===== config.mk =====
export PLATFORM = ihp-sg13g2
export DESIGN_NAME = reduce_egress
export DESIGN_NICKNAME = d
export VERILOG_FILES = /design/src/rtl/reduce_egress.sv
export SDC_FILE = /design/constraint.sdc
export NUM_CORES = 1
export LEC_CHECK = 0
export ABC_AREA = 1
export BUFFER_PORTS_ARGS = -buffer_cell sg13g2_buf_1
export CAP_MARGIN = 40
export CORE_ASPECT_RATIO = 2
export CORE_MARGIN = 20
export CORE_UTILIZATION = 44
export CTS_BUF_LIST = sg13g2_buf_4 sg13g2_buf_8
export DETAILED_ROUTE_END_ITERATION = 7
export SYNTH_ARGS = -nofsm -noshare
export SYNTH_HDL_FRONTEND = slang
export SYNTH_SLANG_ARGS = --single-unit

===== constraint.sdc =====
create_clock -name clk -period 1.9 [get_ports clk]
set_input_delay 0.38 -clock clk [delete_from_list [all_inputs] [get_ports clk]]
set_output_delay 0.38 -clock clk [all_outputs]
set_load 0.1 [all_outputs]

===== src/rtl/reduce_egress.sv =====
// Egress stage behind the reduction table: buffers completed packets in a small FIFO
// and forwards them to the host (root node) or network port. Optional stats: REDUCE_EGRESS_STATS_EN.
module reduce_egress #(
  parameter int DataWidth     = 64,
  parameter int FifoDepth     = 4,
  parameter int FifoAddrWidth = 2
) (
  input  logic                     clk,
  input  logic                     rst,
  input  logic                     done,
  input  logic [DataWidth-1:0]     in_packet,
  output logic [DataWidth-1:0]     net_data,
  output logic                     net_valid,
  input  logic                     net_ready,
  output logic [DataWidth-1:0]     host_data,
  output logic                     host_valid,
  input  logic                     host_ready,
  output logic                     overflow,
  output logic                     malformed,
  output logic [FifoAddrWidth:0]   fifo_count
`ifdef REDUCE_EGRESS_STATS_EN
  ,
  output logic [15:0]              net_sent_cnt,
  output logic [15:0]              host_sent_cnt,
  output logic [7:0]               drop_cnt
`endif
);

  typedef enum logic [1:0] {
    IDLE      = 2'd0,
    SEND_NET  = 2'd1,
    SEND_HOST = 2'd2
  } state_t;

  localparam logic [FifoAddrWidth:0]   DEPTH_C   = (FifoAddrWidth+1)'(FifoDepth);
  localparam logic [FifoAddrWidth:0]   CNT_ONE_C = (FifoAddrWidth+1)'(1);
  localparam logic [FifoAddrWidth-1:0] PTR_ONE_C = FifoAddrWidth'(1);

  state_t                   state_r;
  state_t                   state_next_s;
  logic [1:0]               rst_sync_r;
  logic                     run_s;
  logic [DataWidth-1:0]     mem_r [FifoDepth];
  logic [FifoAddrWidth-1:0] wr_ptr_r;
  logic [FifoAddrWidth-1:0] rd_ptr_r;
  logic [FifoAddrWidth:0]   count_r;
  logic [DataWidth-1:0]     head_s;
  logic                     head_host_s;
  logic                     fifo_empty_s;
  logic                     fifo_full_s;
  logic                     well_formed_s;
  logic                     pop_s;
  logic                     push_s;
  logic                     drop_ovf_s;
  logic                     drop_mal_s;
  logic [DataWidth-1:0]     net_data_r;
  logic [DataWidth-1:0]     host_data_r;
  logic                     net_valid_r;
  logic                     host_valid_r;
  logic                     overflow_r;
  logic                     malformed_r;

  // Reset release synchroniser; the datapath stays frozen until it settles.
  always_ff @(posedge clk or negedge rst) begin
    if (!rst) begin
      rst_sync_r <= 2'b00;
    end else begin
      rst_sync_r <= {rst_sync_r[0], 1'b1};
    end
  end

  assign run_s         = rst_sync_r[1];
  assign head_s        = mem_r[rd_ptr_r];
  assign head_host_s   = (head_s[39:37] == head_s[42:40]);
  assign fifo_empty_s  = (count_r == '0);
  assign fifo_full_s   = (count_r == DEPTH_C);
  assign well_formed_s = in_packet[63] & in_packet[62];

  // Next-state and pop decision; a pop always loads the head into the output register.
  always_comb begin
    state_next_s = state_r;
    pop_s        = 1'b0;
    if (run_s) begin
      case (state_r)
        IDLE: begin
          if (!fifo_empty_s) begin
            pop_s = 1'b1;
          end else begin
            pop_s = 1'b0;
          end
        end
        SEND_NET: begin
          if (net_ready) begin
            if (!fifo_empty_s) begin
              pop_s = 1'b1;
            end else begin
              state_next_s = IDLE;
            end
          end else begin
            pop_s = 1'b0;
          end
        end
        SEND_HOST: begin
          if (host_ready) begin
            if (!fifo_empty_s) begin
              pop_s = 1'b1;
            end else begin
              state_next_s = IDLE;
            end
          end else begin
            pop_s = 1'b0;
          end
        end
        default: begin
          state_next_s = IDLE;
        end
      endcase
      if (pop_s) begin
        state_next_s = head_host_s ? SEND_HOST : SEND_NET;
      end else begin
        pop_s = 1'b0;
      end
    end else begin
      state_next_s = state_r;
    end
  end

  // A full FIFO still accepts a push when the same edge frees a slot.
  always_comb begin
    push_s     = 1'b0;
    drop_ovf_s = 1'b0;
    drop_mal_s = 1'b0;
    if (run_s && done) begin
      if (!well_formed_s) begin
        drop_mal_s = 1'b1;
      end else if (!fifo_full_s || pop_s) begin
        push_s = 1'b1;
      end else begin
        drop_ovf_s = 1'b1;
      end
    end else begin
      push_s = 1'b0;
    end
  end

  // FIFO storage; contents are only meaningful between the pointers.
  always_ff @(posedge clk) begin
    if (push_s) begin
      mem_r[wr_ptr_r] <= in_packet;
    end
  end

  // FIFO pointers and occupancy.
  always_ff @(posedge clk or negedge rst) begin
    if (!rst) begin
      wr_ptr_r <= '0;
      rd_ptr_r <= '0;
      count_r  <= '0;
    end else begin
      if (push_s) begin
        wr_ptr_r <= wr_ptr_r + PTR_ONE_C;
      end
      if (pop_s) begin
        rd_ptr_r <= rd_ptr_r + PTR_ONE_C;
      end
      case ({push_s, pop_s})
        2'b10:   count_r <= count_r + CNT_ONE_C;
        2'b01:   count_r <= count_r - CNT_ONE_C;
        default: count_r <= count_r;
      endcase
    end
  end

  // FSM state and output registers; data only changes when a new packet is popped.
  always_ff @(posedge clk or negedge rst) begin
    if (!rst) begin
      state_r      <= IDLE;
      net_data_r   <= '0;
      host_data_r  <= '0;
      net_valid_r  <= 1'b0;
      host_valid_r <= 1'b0;
    end else begin
      state_r      <= state_next_s;
      net_valid_r  <= (state_next_s == SEND_NET);
      host_valid_r <= (state_next_s == SEND_HOST);
      if (pop_s) begin
        if (head_host_s) begin
          host_data_r <= head_s;
        end else begin
          net_data_r <= head_s;
        end
      end
    end
  end

  // Sticky drop flags.
  always_ff @(posedge clk or negedge rst) begin
    if (!rst) begin
      overflow_r  <= 1'b0;
      malformed_r <= 1'b0;
    end else begin
      overflow_r  <= overflow_r | drop_ovf_s;
      malformed_r <= malformed_r | drop_mal_s;
    end
  end

`ifdef REDUCE_EGRESS_STATS_EN
  logic [15:0] net_sent_cnt_r;
  logic [15:0] host_sent_cnt_r;
  logic [7:0]  drop_cnt_r;

  // Delivery counters wrap; the drop counter saturates.
  always_ff @(posedge clk or negedge rst) begin
    if (!rst) begin
      net_sent_cnt_r  <= 16'd0;
      host_sent_cnt_r <= 16'd0;
      drop_cnt_r      <= 8'd0;
    end else begin
      if (net_valid_r && net_ready) begin
        net_sent_cnt_r <= net_sent_cnt_r + 16'd1;
      end
      if (host_valid_r && host_ready) begin
        host_sent_cnt_r <= host_sent_cnt_r + 16'd1;
      end
      if ((drop_ovf_s || drop_mal_s) && (drop_cnt_r != 8'hFF)) begin
        drop_cnt_r <= drop_cnt_r + 8'd1;
      end
    end
  end

  assign net_sent_cnt  = net_sent_cnt_r;
  assign host_sent_cnt = host_sent_cnt_r;
  assign drop_cnt      = drop_cnt_r;
`endif

  assign net_data   = net_data_r;
  assign net_valid  = net_valid_r;
  assign host_data  = host_data_r;
  assign host_valid = host_valid_r;
  assign overflow   = overflow_r;
  assign malformed  = malformed_r;
  assign fifo_count = count_r;

endmodule

===== ihp-sg13g2_excerpts/config.mk =====
# Excerpt of ihp-sg13g2/config.mk
# A value set with ?= is a default, which the design's own settings replace.
export DONT_USE_CELLS += \
sg13g2_lgcp_1 \
sg13g2_sighold \
sg13g2_slgcp_1 \
sg13g2_dfrbp_2
export MIN_ROUTING_LAYER    ?= Metal2
export MAX_ROUTING_LAYER    ?= Metal5

===== ihp-sg13g2_excerpts/tech.lef =====
# Excerpt of ihp-sg13g2/lef/sg13g2_tech.lef
LAYER Metal1
  TYPE ROUTING ;
  DIRECTION HORIZONTAL ;
  PITCH 0.42 ;
  WIDTH 0.16 ;
END Metal1
LAYER Metal2
  TYPE ROUTING ;
  DIRECTION VERTICAL ;
  PITCH 0.48 ;
  WIDTH 0.20 ;
END Metal2
LAYER Metal3
  TYPE ROUTING ;
  DIRECTION HORIZONTAL ;
  PITCH 0.42 ;
  WIDTH 0.20 ;
END Metal3
LAYER Metal4
  TYPE ROUTING ;
  DIRECTION VERTICAL ;
  PITCH 0.48 ;
  WIDTH 0.20 ;
END Metal4
LAYER Metal5
  TYPE ROUTING ;
  DIRECTION HORIZONTAL ;
  PITCH 0.42 ;
  WIDTH 0.20 ;
END Metal5
# Excerpt of ihp-sg13g2/lef/sg13g2_stdcell.lef
SITE CoreSite
  CLASS CORE ;
  SIZE 0.48 BY 3.78 ;
END CoreSite

===== ihp-sg13g2_excerpts/setRC.tcl =====
# Excerpt of ihp-sg13g2/setRC.tcl
# kohm/um and pF/um, for estimates until the routed wires are extracted.
set_layer_rc -layer Metal2 -resistance 2.53519E-03 -capacitance 1.69121E-04
set_layer_rc -layer Metal3 -resistance 1.54329E-03 -capacitance 1.82832E-04
set_layer_rc -layer Metal4 -resistance 6.31424E-04 -capacitance 1.66454E-04
set_layer_rc -layer Metal5 -resistance 6.84051E-04 -capacitance 8.57431E-05
set_wire_rc -signal -resistance 2.07259E-03 -capacitance 1.73072E-04
set_wire_rc -clock -resistance 2.48603E-03 -capacitance 1.44812E-04

===== ihp-sg13g2_excerpts/cells.lib =====
/* Excerpt of the cell library that the flow read, with its values unchanged. It holds, for a
   selection of cell families, the type with the most instances after synthesis (run 1). It also
   covers part of the worst setup path after synthesis (run 1). Some of that path's arcs have their
   delay table, with only the index points near the path's slews and loads. The other tables are
   samples, cut to their first index points. Everything else is left out. */
/* ihp-sg13g2/lib/sg13g2_stdcell_typ_1p20V_25C.lib */
library (sg13g2_stdcell_typ_1p20V_25C) {
  delay_model : table_lookup;
  capacitive_load_unit (1,pf);
  leakage_power_unit : "1pW";
  time_unit : "1ns";
  voltage_unit : "1V";
  nom_temperature : 25;
  nom_voltage : 1.2;
  operating_conditions (sg13g2_stdcell_typ_1p20V_25C) {
    process : 1;
    temperature : 25;
    voltage : 1.2;
  }
  power_lut_template (POWER_7x7ds1) {
    variable_1 : input_transition_time;
    variable_2 : total_output_net_capacitance;
  }
  lu_table_template (TIMING_DELAY_7x7ds1) {
    variable_1 : input_net_transition;
    variable_2 : total_output_net_capacitance;
  }
  power_lut_template (passive_POWER_7x1ds1) {
    variable_1 : input_transition_time;
  }
  cell (sg13g2_a21oi_1) {
    area : 9.072;
    cell_leakage_power : 114.477;
    pin (Y) {
      direction : "output";
      function : "!((A1*A2)+B1)";
      max_capacitance : 0.3;
    }
    pin (A1) {
      direction : "input";
      capacitance : 0.00301392;
    }
    pin (A2) {
      direction : "input";
      capacitance : 0.00304949;
    }
    pin (B1) {
      direction : "input";
      capacitance : 0.00287829;
    }
  }
  cell (sg13g2_buf_1) {
    area : 7.2576;
    cell_leakage_power : 110.317;
    pin (X) {
      direction : "output";
      function : "A";
      max_capacitance : 0.3;
    }
    pin (A) {
      direction : "input";
      capacitance : 0.00226339;
    }
  }
  cell (sg13g2_buf_2) {
    area : 9.072;
    pin (X) {
      direction : "output";
      function : "A";
      max_capacitance : 0.6;
      timing () {
        related_pin : "A";
        timing_sense : positive_unate;
        timing_type : combinational;
        cell_rise (TIMING_DELAY_7x7ds1) {
          index_1 ("0.0186, 0.0966, 0.174");
          index_2 ("0.001, 0.0468");
          values ( \
            "0.0560683, 0.126202", \
            "0.0935084, 0.164723", \
            "0.117733, 0.190429" \
          );
        }
      }
    }
    pin (A) {
      direction : "input";
      capacitance : 0.00261926;
    }
  }
  cell (sg13g2_buf_4) {
    area : 14.5152;
    pin (X) {
      direction : "output";
      function : "A";
      max_capacitance : 1.2;
      timing () {
        related_pin : "A";
        timing_sense : positive_unate;
        timing_type : combinational;
        cell_rise (TIMING_DELAY_7x7ds1) {
          index_1 ("0.0186, 0.0966, 0.174");
          index_2 ("0.001, 0.0936");
          values ( \
            "0.0708627, 0.146472", \
            "0.112562, 0.189354", \
            "0.142069, 0.221334" \
          );
        }
      }
    }
    pin (A) {
      direction : "input";
      capacitance : 0.00370215;
    }
  }
  cell (sg13g2_dfrbpq_1) {
    area : 48.9888;
    cell_leakage_power : 510.516;
    pin (Q) {
      direction : "output";
      function : "IQ";
      max_capacitance : 0.3;
      timing () {
        related_pin : "CLK";
        timing_sense : non_unate;
        timing_type : rising_edge;
        cell_rise (TIMING_DELAY_7x7ds1) {
          index_1 ("0.0186, 0.0966, 0.174");
          index_2 ("0.0648, 0.108, 0.18");
          values ( \
            "0.336742, 0.456284, 0.655461", \
            "0.374646, 0.494267, 0.693571", \
            "0.400172, 0.519756, 0.718981" \
          );
        }
      }
    }
    pin (CLK) {
      direction : "input";
      capacitance : 0.00276968;
      internal_power () {
        rise_power (passive_POWER_7x1ds1) {
          index_1 ("0.0186, 0.0966, 0.174");
          values ( \
            "0.0110468, 0.0106605, 0.0106869" \
          );
        }
      }
    }
    pin (D) {
      direction : "input";
      capacitance : 0.00141962;
    }
    pin (RESET_B) {
      direction : "input";
      capacitance : 0.00508666;
    }
    ff (IQ,IQN) {
      clear : "RESET_B'";
      clocked_on : "CLK";
      next_state : "D";
    }
  }
  cell (sg13g2_inv_2) {
    area : 7.2576;
    pin (Y) {
      direction : "output";
      function : "!(A)";
      max_capacitance : 0.6;
      timing () {
        related_pin : "A";
        timing_sense : negative_unate;
        timing_type : combinational;
        cell_rise (TIMING_DELAY_7x7ds1) {
          index_1 ("0.0966, 0.174, 0.3294");
          index_2 ("0.001, 0.0468");
          values ( \
            "0.0336635, 0.126716", \
            "0.0413265, 0.160105", \
            "0.0504743, 0.212087" \
          );
        }
      }
    }
    pin (A) {
      direction : "input";
      capacitance : 0.00567488;
    }
  }
  cell (sg13g2_nand2_1) {
    area : 7.2576;
    cell_leakage_power : 81.2456;
    pin (Y) {
      direction : "output";
      function : "!(A*B)";
      max_capacitance : 0.3;
      timing () {
        related_pin : "B";
        timing_sense : negative_unate;
        timing_type : combinational;
        cell_rise (TIMING_DELAY_7x7ds1) {
          index_1 ("0.0186, 0.0966, 0.174");
          index_2 ("0.001, 0.0234");
          values ( \
            "0.0264791, 0.090237", \
            "0.0522366, 0.133473", \
            "0.0659379, 0.1681" \
          );
        }
      }
      internal_power () {
        related_pin : "B";
        rise_power (POWER_7x7ds1) {
          index_1 ("0.0186, 0.0966");
          index_2 ("0.001, 0.0234, 0.039");
          values ( \
            "0.00191815, 0.00206323, 0.00203896", \
            "0.00176814, 0.00192937, 0.00193448" \
          );
        }
      }
    }
    pin (A) {
      direction : "input";
      capacitance : 0.00288593;
    }
    pin (B) {
      direction : "input";
      capacitance : 0.00297812;
    }
  }
  cell (sg13g2_nand3_1) {
    area : 9.072;
    pin (Y) {
      direction : "output";
      function : "!(A*B*C)";
      max_capacitance : 0.3;
      timing () {
        related_pin : "B";
        timing_sense : negative_unate;
        timing_type : combinational;
        cell_fall (TIMING_DELAY_7x7ds1) {
          index_1 ("0.0966, 0.174");
          index_2 ("0.001, 0.0234, 0.039");
          values ( \
            "0.0793009, 0.223065, 0.316535", \
            "0.0964369, 0.254611, 0.349713" \
          );
        }
      }
    }
    pin (A) {
      direction : "input";
      capacitance : 0.00287977;
    }
    pin (B) {
      direction : "input";
      capacitance : 0.00300949;
    }
    pin (C) {
      direction : "input";
      capacitance : 0.00297917;
    }
  }
  cell (sg13g2_nor2_1) {
    area : 7.2576;
    pin (Y) {
      direction : "output";
      function : "!(A+B)";
      max_capacitance : 0.3;
      timing () {
        related_pin : "B";
        timing_sense : negative_unate;
        timing_type : combinational;
        cell_rise (TIMING_DELAY_7x7ds1) {
          index_1 ("0.0186, 0.0966, 0.174");
          index_2 ("0.001, 0.0234");
          values ( \
            "0.0354437, 0.167884", \
            "0.0583183, 0.203188", \
            "0.0706742, 0.236449" \
          );
        }
      }
    }
    pin (A) {
      direction : "input";
      capacitance : 0.00304068;
    }
    pin (B) {
      direction : "input";
      capacitance : 0.00291906;
    }
  }
  cell (sg13g2_o21ai_1) {
    area : 9.072;
    cell_leakage_power : 126.64;
    pin (Y) {
      direction : "output";
      function : "!((A1+A2)*B1)";
      max_capacitance : 0.3;
    }
    pin (A1) {
      direction : "input";
      capacitance : 0.00337155;
    }
    pin (A2) {
      direction : "input";
      capacitance : 0.0033406;
    }
    pin (B1) {
      direction : "input";
      capacitance : 0.00320963;
    }
  }
}

# Cells and area after synthesis (run 1), for the excerpt's cell types
[synth_cells_by_type]
columns = ["cell", "n", "area_um2"]
rows = [
  ["nand2_1", 668, 4848.1],
  ["dfrbpq_1", 399, 19546.5],
  ["o21ai_1", 255, 2313.4],
  ["a21oi_1", 117, 1061.4],
  ["buf_1", 90, 653.2],
  ["nand3_1", 83, 753.0],
  ["buf_2", 25, 226.8],
  ["buf_4", 13, 188.7],
  ["nor2_1", 9, 65.3],
  ["inv_2", 1, 7.3],
  ["types not in the excerpt (16)", 268, 2790.2],
  ["all cells", 1928, 32453.8],
]

# Cell delays on the worst setup path before layout (run 1)
# OpenSTA, ideal clock, no wires.
[synth_launch]
path_type = "reg2reg"
launch_clock_arrival_ns = 0.0000
[synth_path_arcs]
columns = ["cell", "pins", "edges", "in_slew_ns", "fanout", "output_load_pF", "cell_delay_ns", "t_out_ns"]
rows = [
  ["dfrbpq_1", "CLK to Q", "rise to rise", 0.0000, 5, 0.1147, 0.4658, 0.4658],
  ["nor3_1", "A to Y", "rise to fall", 0.4693, 2, 0.0054, 0.1445, 0.6103],
  ["nor2_1", "B to Y", "fall to rise", 0.1062, 1, 0.0060, 0.0924, 0.7028],
  ["nand2_2", "B to Y", "rise to fall", 0.0821, 7, 0.0275, 0.1169, 0.8196],
  ["inv_2", "A to Y", "fall to rise", 0.1008, 3, 0.0101, 0.0528, 0.8724],
  ["buf_4", "A to X", "rise to rise", 0.0425, 10, 0.0240, 0.1025, 0.9749],
  ["buf_2", "A to X", "rise to rise", 0.0418, 10, 0.0280, 0.1086, 1.0835],
  ["buf_1", "A to X", "rise to rise", 0.0679, 10, 0.0312, 0.1584, 1.2419],
  ["nand3_1", "B to Y", "rise to fall", 0.1351, 1, 0.0029, 0.1004, 1.3423],
  ["nand2_1", "B to Y", "fall to rise", 0.0625, 1, 0.0014, 0.0423, 1.3846],
]
[synth_capture]
arrival_ns = 1.3846
required_time_ns = 1.7815
setup_slack_ns = 0.3969

==> out/results.md, run 1 <==
- nand2_1 — most common cell after layout, fill and taps aside
- nand2_1, buf_1, dfrbpq_1 — top library cells by usage in the layout, fill and taps aside
- 27.5 um — post-detailed-route wirelength per cell
- 98400 sq um — die area
- 0 — MaxCap Viol Count
- 1.80 ns — post-layout minimum cycle time
- 0.32 ns — clock insertion delay at the later pin of the skew report
- 0 — number of max-fanout violations in the final report
- 25.6 mV — worst vdd rail ir drop
- 2600 um — Metal4 wire length
- done — TritonCTS clock tree
- 34100 uW — total power after layout
- 424 um — die boundary height
- 108000 um — wire length of the first global-routing pass
- 8 — largest fanout on the critical path
- 35.3% — proportion of power drawn by combinational gates
- 204 — I/O pins
- 2.00 ns — arrival time at the worst endpoint
- completed — status
- 0 — DRC violation count after routing
- simple AND/OR/NAND/NOR gates — dominant combinational cell family by area after synthesis
- 0 — count of nets left with antenna violations after detail routing
- 15200 — via count of the routed design
- 2670 — final-stage net count
- 0 — number of antenna diodes
- 26 — count of different cell masters after synthesis
- 80.8% — max-slew headroom at the worst pin
- 0 ns — summed negative setup slack over all endpoints
- 1928 — synthesized instance count
- 0.23 ns — CP max stage delay
- 2.29 uW — leakage dissipation
- 0 — final-report hold violation count
- 1006 — Iteration-0 DRC Markers
- 6.41% — share of layout cells above drive strength 1
- 399 — CTS Sinks
- 18.4% — area delta synth->final
- 44.8% — initial standard-cell utilization of the core
- 51.2% — portion of total power attributed to sequential cells
- 0.0105 ns — worst clock skew on the final layout
- 40000 um — wl on Metal2
- 0.313% — xor/xnor cell area share of the yosys netlist
- 38400 sq um — post-layout instance area
- 1 — number of warnings printed during yosys synthesis
- 60.2% — portion of the post-synthesis area used by sequential elements
- buf_8 > buf_1 > nand2_1 > nand3_1 > nand2_2 > xnor2_1 > buf_1 > nand3_1 > buf_1 > buf_2 > buf_1 > nand3_1 > nand2_1 — critical path, cell by cell
- 20.9% — simple-gate area share of the yosys netlist
- 12.3% — compound-cell area share of the yosys netlist
- 0 — Final Slew Violations
- 0 — final-report setup violation count
- flop — CP startpoint kind
- 6 — Worst Path Buf+Inv
- 3 — maximum root-to-sink buffer count
- 0.196 ns — Hold WS
- 5 — detailed-router iteration count before antenna repair
- 399 — Yosys reg bits
- 72400 sq um — area of the core
- 35.9% — Sw Share
- flop — CP Capture Type
- 9.53% — aggregate global-route resource usage
- 12200 uW — net switching power of the design
- 0 — hold-fix buffers at CTS
- 32500 sq um — netlist area before placement
- 9 — largest net degree at the start of global routing
- 100 — row count
- 29000 um — Routed Metal3 length
- 15100 — vias in the first global route
- 21900 uW — total internal power
- 59 — cts bufs inserted
- 0% — multiplexer area fraction after synthesis
- 5.82 — per-cell via count in the routed design
- buf_8 — CTS Root Cell
- 0.00403 ns — post-placement worst setup slack
- 94.5% — final period utilization
- 232 um — Die Span X
- flop to flop — type of the worst min-delay path
- buf_1 — crit-path most repeated cell
- 0 — n_taps
- 3 — H-tree levels
- buffers and inverters — CP top delay family
- flop to flop — worst setup path class
- 0.482 ns — worst slew pin tran
- 13.5% — relative contribution of the clock network to total power
- 0.03 ns — clock slew at the register clock pins of the worst setup and hold paths
- 2.10 ns — WP data required
- 0.554 — RePlAce Congestion
- 0.105 ns — Worst Setup Slack, final
- 16.8 sq um — Avg Inst Size Synth
- 557 MHz — achievable frequency
- 36800 sq um — Area after DPL
- xnor2_1 — critical path's slowest cell
- 889 nW/um^2 — power density normalized to cell area
- 57900 um — DP HPWL
- 71600 um — wire length reported by the detailed router
- 0 — initial antenna violation count
- 203 — count of buffers from port buffering
- 0 — leftover overflow at the end of global routing
-- metal layers --
layer   global-route usage (%)  share of wire (%)
Metal5                       0             0.0042
Metal4                  0.0354                3.6
Metal3                    13.6                 41
Metal2                    25.8                 56
-- path summary, 6_finish.rpt --
check / from / end / slack [ns] / cells after the start
min: rst_sync_r[0]$_DFF_PN0_ / rst_sync_r[1]$_DFF_PN0_ / 0.20 / 0
max: rd_ptr_r[0]$_DFFE_PN0P_ / net_data[47]$_DFFE_PN0P_ / 0.10 / 13
min in group asynchronous: rst / net_data[50]$_DFFE_PN0P_ / 0.55 / 1
max in group asynchronous: rst / rst_sync_r[1]$_DFF_PN0_ / 0.93 / 3
max reg2reg: rd_ptr_r[0]$_DFFE_PN0P_ / net_data[47]$_DFFE_PN0P_ / 0.10 / 13
min reg2reg: rst_sync_r[0]$_DFF_PN0_ / rst_sync_r[1]$_DFF_PN0_ / 0.20 / 0
-- state kept, by name, indices dropped and copies added (netlist names), 2 cells and up --
name / flops
fifo_count: 3
wr_ptr_r: 2
rd_ptr_r: 2
state_r: 2
host_data: 64
net_data: 64
mem_r: 256
rst_sync_r: 2
-- metrics by stage --
stage | std cells | util, %
finish | 2606 | 53.1
global route | 2606 | 53.1
CTS | 2602 | 53.0
detailed placement | 2536 | 50.9
global placement | 2533 | 50.8
floorplan | 2184 | -
-- synth_stat cells --
cell type	count	area, sq um
inv_2	1	7.26
buf_8	22	519
buf_1	90	653
xnor2_1	5	72.6
nand2_2	13	142
nor3_1	1	9.07
xor2_1	2	29.0
a22oi_1	58	629
and2_1	2	18.1
nand3_1	83	753
buf_2	25	227
dfrbpq_1	399	19500
nor2_2	3	32.7
nand2b_2	1	14.5
nor2b_1	11	99.8
inv_4	2	21.8
inv_1	70	381
a21oi_1	117	1060
o21ai_1	255	2310
nand2b_1	14	127
nand3b_1	1	12.7
nand4_1	62	675
nand2_1	668	4850
tiehi	1	7.26
nor2_1	9	65.3
buf_4	13	189
-- power groups by stage --
stage	sequential, uW	combinational (uW)	clock [uW]
floorplan	20600	5690	0
global placement	17500	11700	0
detailed placement	17600	11900	0
CTS	17500	12000	4650
global route	17700	13200	4940
finish	17500	12100	4600
-- worst reg2reg max path: stages (launching register included) --
cell	delay, ns
dfrbpq_1	0.22
buf_8	0.11
buf_1	0.14
nand2_1	0.07
nand3_1	0.06
nand2_2	0.07
xnor2_1	0.23
buf_1	0.13
nand3_1	0.09
buf_1	0.15
buf_2	0.14
buf_1	0.13
nand3_1	0.07
nand2_1	0.06
-- kinds of logic after synthesis --
kind of cell	after synthesis
simple gates	868
compound gates	430
flops	399
buf+inv	223
xor+xnor	7
other cells	1
-- repair_timing --
| action | 4_1_cts | 5_1_grt |
|---|---|---|
| setup endpoints to repair | 0 | 41 |
| setup buffers | 0 | 4 |
| resized for setup | 0 | 13 |
-- layout make-up --
type | instances | area, sq um
fillers | 4140 | 34000
flip-flops and latches | 399 | 19500
multi-input cells | 1305 | 10900
repair buffers | 506 | 4150
tie cells | 257 | 1870
clock buffers | 65 | 1530
inverters | 73 | 410
clock inverters | 1 | 5.44
Power figures use the tool's default switching activity.
==> run 2: changes to the inputs <==
--- a/config.mk
+++ b/config.mk
@@ -9,7 +9,6 @@
 export BUFFER_PORTS_ARGS = -buffer_cell sg13g2_buf_1
 export CAP_MARGIN = 40
 export CORE_ASPECT_RATIO = 2
-export CORE_MARGIN = 20
 export CORE_UTILIZATION = 44
 export CTS_BUF_LIST = sg13g2_buf_4 sg13g2_buf_8
 export DETAILED_ROUTE_END_ITERATION = 7
==> constraint.sdc (replaced) <==
create_clock -name clk -period 1.9 [get_ports clk]
set_input_delay 0.38 -clock clk [delete_from_list [all_inputs] [get_ports clk]]
set_output_delay 0.38 -clock clk [all_outputs]
set_load 0.02 [all_outputs]
==> run 2 against run 1 <==
Critical path depth down 4. Global-route usage up 0.40 points. Register-to-register slack about the same. Largest power group unchanged.
==> out/results.md, run 2 (synthesized netlist as in run 1, its figures left out) <==
- mem_r — largest register by flop count
- 0.03 ns — clock slew at the register clock pins of the worst setup and hold paths
- 204 — I/O pins
- 9.93% — aggregate global-route resource usage
- 0.536 — RePlAce Congestion
- dfrbpq_1 — critical path's slowest cell
- flop — CP Capture Type
- 0 — final-report setup violation count
- inv_4 > buf_1 > buf_1 > buf_1 > buf_1 > a21oi_1 > a22oi_1 > nand4_1 > nand2_1 — critical path, cell by cell
- rd_ptr_r[1]$_DFFE_PN0P_ — r2r startpoint
- 822 nW/um^2 — power density normalized to cell area
- 16.1 mV — worst vdd rail ir drop
- rst_sync_r[0]$_DFF_PN0_ — Min-Delay Startpoint
- 0.196 ns — Hold WS
- 14.6% — relative contribution of the clock network to total power
- 3 — maximum root-to-sink buffer count
- 256 — flip-flop count of the largest register, all copies and words added
- 27.8 um — post-detailed-route wirelength per cell
- 0.23 ns — CP max stage delay
- 2500 um — Metal4 wire length
- 30.3% — Sw Share
- 0.32 ns — clock insertion delay at the later pin of the skew report
- 1.79 ns — post-layout minimum cycle time
- 73100 sq um — area of the core
- 58300 um — DP HPWL
- nand2_1, buf_1, dfrbpq_1 — top library cells by usage in the layout, fill and taps aside
- 0 — initial antenna violation count
- 0 — n_taps
- 2.33 uW — leakage dissipation
- 30.3% — proportion of power drawn by combinational gates
- 83.5% — max-slew headroom at the worst pin
- 52.7% — utilization after layout
- 203 — count of buffers from port buffering
- nand2_1 — most common cell after layout, fill and taps aside
- buffers and inverters — CP top delay family
- flop to flop — type of the worst min-delay path
- 0 — number of max-fanout violations in the final report
- 0 — hold-fix buffers at CTS
- 5 — Worst Path Buf+Inv
- 4219 — Fillers
- done — TritonCTS clock tree
- 6.86% — share of layout cells above drive strength 1
- 559 MHz — achievable frequency
- 399 — CTS Sinks
- 0.414 ns — worst slew pin tran
- 95200 sq um — die area
- 853 — Iteration-0 DRC Markers
- 5.86 — per-cell via count in the routed design
- flop to flop — worst setup path class
- 59 — cts bufs inserted
- 15300 — via count of the routed design
- 0 — MaxCap Viol Count
- 8 — largest fanout on the critical path
- completed — status
- flop — CP startpoint kind
- 40400 um — wl on Metal2
- 94.2% — final period utilization
- 29700 um — Routed Metal3 length
- 0.0139 ns — worst clock skew on the final layout
- rd_ptr_r[1]$_DFFE_PN0P_ — Critical Path Source
- 2.09 ns — WP data required
- 0 — final-report hold violation count
- 3 — H-tree levels
- 18.6% — area delta synth->final
- 10900 sq um — area of the multi-input gates
- 419 um — die boundary height
- 15100 — vias in the first global route
- 44.4% — initial standard-cell utilization of the core
- buf_1 — crit-path most repeated cell
- 1.98 ns — arrival time at the worst endpoint
- 22100 uW — total internal power
- 227 um — Die Span X
- 0 — leftover overflow at the end of global routing
- 101 — row count
- 0 — DRC violation count after routing
- 4 — detailed-router iteration count before antenna repair
- 55.1% — portion of total power attributed to sequential cells
- 9590 uW — net switching power of the design
- buf_8 — CTS Root Cell
- 0 ns — summed negative setup slack over all endpoints
- false — RSZ-0062 raised after global routing
- 0 — Final Slew Violations
- 0 — count of nets left with antenna violations after detail routing
- Metal4 — highest signal layer in the routed design
- 109000 um — wire length of the first global-routing pass
- 2672 — final-stage net count
- 9 — largest net degree at the start of global routing
- 0 — number of antenna diodes
- 72500 um — wire length reported by the detailed router
- 19500 sq um — Storage cell area
==> run 2: changes by cell type in the layout (fill, tap and decap cells not counted), sizes merged <==
cell	before	now
buf	571	573
==> run 2: timing repair <==
action / in CTS / in global routing
setup buffers: 1 / 0
pin swaps: 1 / 0
gates resized for setup: 3 / 7
endpoints found under the setup margin: 26 / 41
==> run 2: path summary, 6_finish.rpt <==
kind	end	slack, ns	depth (start not counted)
setup reg to reg	host_data[58]$_DFFE_PN0P_	0.11	9
setup / recovery	host_data[58]$_DFFE_PN0P_	0.11	9
hold / removal	rst_sync_r[1]$_DFF_PN0_	0.20	0
max in group asynchronous	rst_sync_r[1]$_DFF_PN0_	0.97	3
hold reg to reg	rst_sync_r[1]$_DFF_PN0_	0.20	0
min in group asynchronous	net_data[20]$_DFFE_PN0P_	0.69	2
==> run 2: cell type report <==
class                      count  share of cell area [%]
clock buffer                  65                    3.98
clock inverter                 1                  0.0141
inverter                      73                    1.06
multi-input combinational   1305                    28.3
sequential                   399                    50.8
tie                          257                    4.84
timing repair buffer         508                    11.0
==> run 2: worst register-to-register path, stage delays in order, from the launching register on <==
cell and delay, ns:
dfrbpq_1 0.23, inv_4 0.08, buf_1 0.19, buf_1 0.23, buf_1 0.21, buf_1 0.19
a21oi_1 0.06, a22oi_1 0.21, nand4_1 0.19, nand2_1 0.07
==> run 2: per-stage QoR <==
step | setup WS (ns) | power (uW) | cell area, sq um | std cells
CTS | 0.0344 | 31700 | 38500 | 2608
global route | 0.00794 | 33300 | 38500 | 2608
floorplan | 0.589 | 23400 | 34300 | 2184
detailed placement | -0.319 | 27100 | 36900 | 2542
global placement | 0.0748 | 26700 | 36900 | 2538
finish | 0.111 | 31600 | 38500 | 2608
==> run 2: power by group through the flow <==
stage | registers (uW) | logic (uW) | clock network [uW]
floorplan | 17700 | 5680 | 0
global placement | 17500 | 9190 | 0
detailed placement | 17600 | 9520 | 0
CTS | 17500 | 9560 | 4670
global route | 17700 | 10600 | 4960
finish | 17400 | 9580 | 4620
==> run 2: layer usage <==
metal,vias to the layer above,global-route usage (%)
Metal1,7856,-
Metal2,7045,26.3
Metal3,371,14.4
Metal4,0,0.130
Metal5,-,0
==> run 3: changes to the inputs <==
--- a/config.mk
+++ b/config.mk
@@ -12,6 +12,7 @@
 export CORE_UTILIZATION = 44
 export CTS_BUF_LIST = sg13g2_buf_4 sg13g2_buf_8
 export DETAILED_ROUTE_END_ITERATION = 7
+export PLACE_DENSITY = 0.7
 export SYNTH_ARGS = -nofsm -noshare
 export SYNTH_HDL_FRONTEND = slang
 export SYNTH_SLANG_ARGS = --single-unit
==> run 3 against run 2 <==
Hold slack worse by 0.0017 ns. Critical path depth is 4 higher. Core utilization is 0.11 points lower. Final cell count is 0.35% lower. Count of clock-buffer cells in the layout stayed put. Setup slack worse by 0.040 ns. Global-route usage hardly changed. First-iteration DRC count is 16% higher.
==> out/results.md, run 3 (synthesized netlist as in run 1, its figures left out) <==
- rd_ptr_r[0]$_DFFE_PN0P_ — r2r startpoint
- 0.24 ns — CP max stage delay
- 22.7 mV — worst vdd rail ir drop
- 0.0418 ns — post-placement worst setup slack
- 96.3% — final period utilization
- host_data[6]$_DFFE_PN0P_ — Worst R2R End
- 9.92% — aggregate global-route resource usage
- 9 — largest net degree at the start of global routing
- buf_8 — CTS Root Cell
- 204 — I/O pins
- 5.86 — per-cell via count in the routed design
- 0 — n_taps
- 989 — Iteration-0 DRC Markers
- 44.4% — initial standard-cell utilization of the core
- 0.546 — RePlAce Congestion
- 18.4% — area delta synth->final
- 8 — largest fanout on the critical path
- 6 — Worst Path Buf+Inv
- 58300 um — DP HPWL
- 256 — flip-flop count of the largest register, all copies and words added
- 5 — detailed-router iteration count before antenna repair
- 80.4% — max-slew headroom at the worst pin
- 816 nW/um^2 — power density normalized to cell area
- 2663 — final-stage net count
- 0.03 ns — clock slew at the register clock pins of the worst setup and hold paths
- 14.6% — relative contribution of the clock network to total power
- 0 — initial antenna violation count
- 419 um — die boundary height
- 0 — hold-fix buffers at CTS
- 27.7 um — post-detailed-route wirelength per cell
- 2.34 uW — leakage dissipation
- 13 — instance count on the critical path
- 547 MHz — achievable frequency
- 0 — final-report hold violation count
- flop to flop — worst setup path class
- completed — status
- 0 — count of nets left with antenna violations after detail routing
- 15200 — via count of the routed design
- 0 — leftover overflow at the end of global routing
- flop — CP Capture Type
- 0 — number of antenna diodes
- 29.6% — proportion of power drawn by combinational gates
- dfrbpq_1 — critical path's slowest cell
- 21900 uW — total internal power
- 0.0704 ns — Worst Setup Slack, final
- 0.492 ns — worst slew pin tran
- 0 — DRC violation count after routing
- nand2_1 — most common cell after layout, fill and taps aside
- 3 — maximum root-to-sink buffer count
- 227 um — Die Span X
- mem_r — largest register by flop count
- 30.2% — Sw Share
- 55.7% — portion of total power attributed to sequential cells
- 95200 sq um — die area
- 13 — cell depth of the worst flop-to-flop path
- 0 — MaxCap Viol Count
- 0 ns — summed negative setup slack over all endpoints
- 0.07 ns — slack of the worst reg-to-reg path
- 15100 — vias in the first global route
- 0 — number of max-fanout violations in the final report
- buffers and inverters — CP top delay family
- done — TritonCTS clock tree
- 109000 um — wire length of the first global-routing pass
- 101 — row count
- 0.32 ns — clock insertion delay at the later pin of the skew report
- 9480 uW — net switching power of the design
- 2.09 ns — WP data required
- 203 — count of buffers from port buffering
- 72100 um — wire length reported by the detailed router
- nand2_1, buf_1, dfrbpq_1 — top library cells by usage in the layout, fill and taps aside
- 0 — Final Slew Violations
- 399 — CTS Sinks
- buf_4 > buf_2 > nand2_1 > nand3_1 > nand2_1 > xnor2_1 > nor2_2 > buf_2 > buf_8 > buf_2 > buf_1 > nand4_1 > nand2_1 — critical path, cell by cell
- rd_ptr_r[0]$_DFFE_PN0P_ — Critical Path Source
- 6.62% — share of layout cells above drive strength 1
- host_data[6]$_DFFE_PN0P_ — Worst Setup EP
- 73100 sq um — area of the core
- 0 — final-report setup violation count
- 2.02 ns — arrival time at the worst endpoint
- 3 — H-tree levels
- flop to flop — type of the worst min-delay path
- flop — CP startpoint kind
- 59 — cts bufs inserted
- 0.00869 ns — worst clock skew on the final layout
- 52.6% — utilization after layout
- 1.83 ns — post-layout minimum cycle time
[run 3: repair_timing]
item,in CTS,in global routing
gates resized for setup,0,5
setup buffers,0,3
endpoints found under the setup margin,0,60
[run 3: stage by stage]
step / total power, uW / cell area (sq um) / hold slack [ns] / cells
finish: 31400 / 38400 / 0.194 / 2599
CTS: 31400 / 38400 / 0.194 / 2596
global placement: 26400 / 36800 / 0.187 / 2529
global route: 33000 / 38400 / 0.196 / 2599
detailed placement: 26800 / 36800 / 0.184 / 2530
floorplan: 23400 / 34300 / 0.184 / 2184
[run 3: cell type report]
cell class,instances,area (sq um)
Clock buffer,65,1530
Clock inverter,1,5.44
Fill cell,4158,34700
Inverter,73,410
Multi-Input combinational cell,1305,10900
Sequential cell,399,19500
Tie cell,257,1870
Timing Repair Buffer,499,4160
[run 3: how the worst min path moves through the flow]
stage                                          to                     from  cells past startpoint
after CTS                 rst_sync_r[1]$_DFF_PN0_  rst_sync_r[0]$_DFF_PN0_                      0
after detailed placement  rst_sync_r[1]$_DFF_PN0_  rst_sync_r[0]$_DFF_PN0_                      0
after floorplan           rst_sync_r[1]$_DFF_PN0_  rst_sync_r[0]$_DFF_PN0_                      0
after global placement    rst_sync_r[1]$_DFF_PN0_  rst_sync_r[0]$_DFF_PN0_                      0
after global routing      rst_sync_r[1]$_DFF_PN0_  rst_sync_r[0]$_DFF_PN0_                      0
final                     rst_sync_r[1]$_DFF_PN0_  rst_sync_r[0]$_DFF_PN0_                      0
[run 3: power groups by stage]
stage	combinational (uW)	clock, uW	sequential [uW]
after floorplan	5680	0	17700
after global placement	8910	0	17500
after detailed placement	9190	0	17600
after CTS	9230	4640	17500
after global routing	10400	4950	17700
final	9300	4590	17500
[run 3: routing by layer]
layer   wire, um  track usage, %  vias to the layer above
Metal1         -               -                     7823
Metal2     40100            26.5                     6996
Metal3     28900            14.0                      404
Metal4      3100           0.409                        2
Metal5        39               0                        -
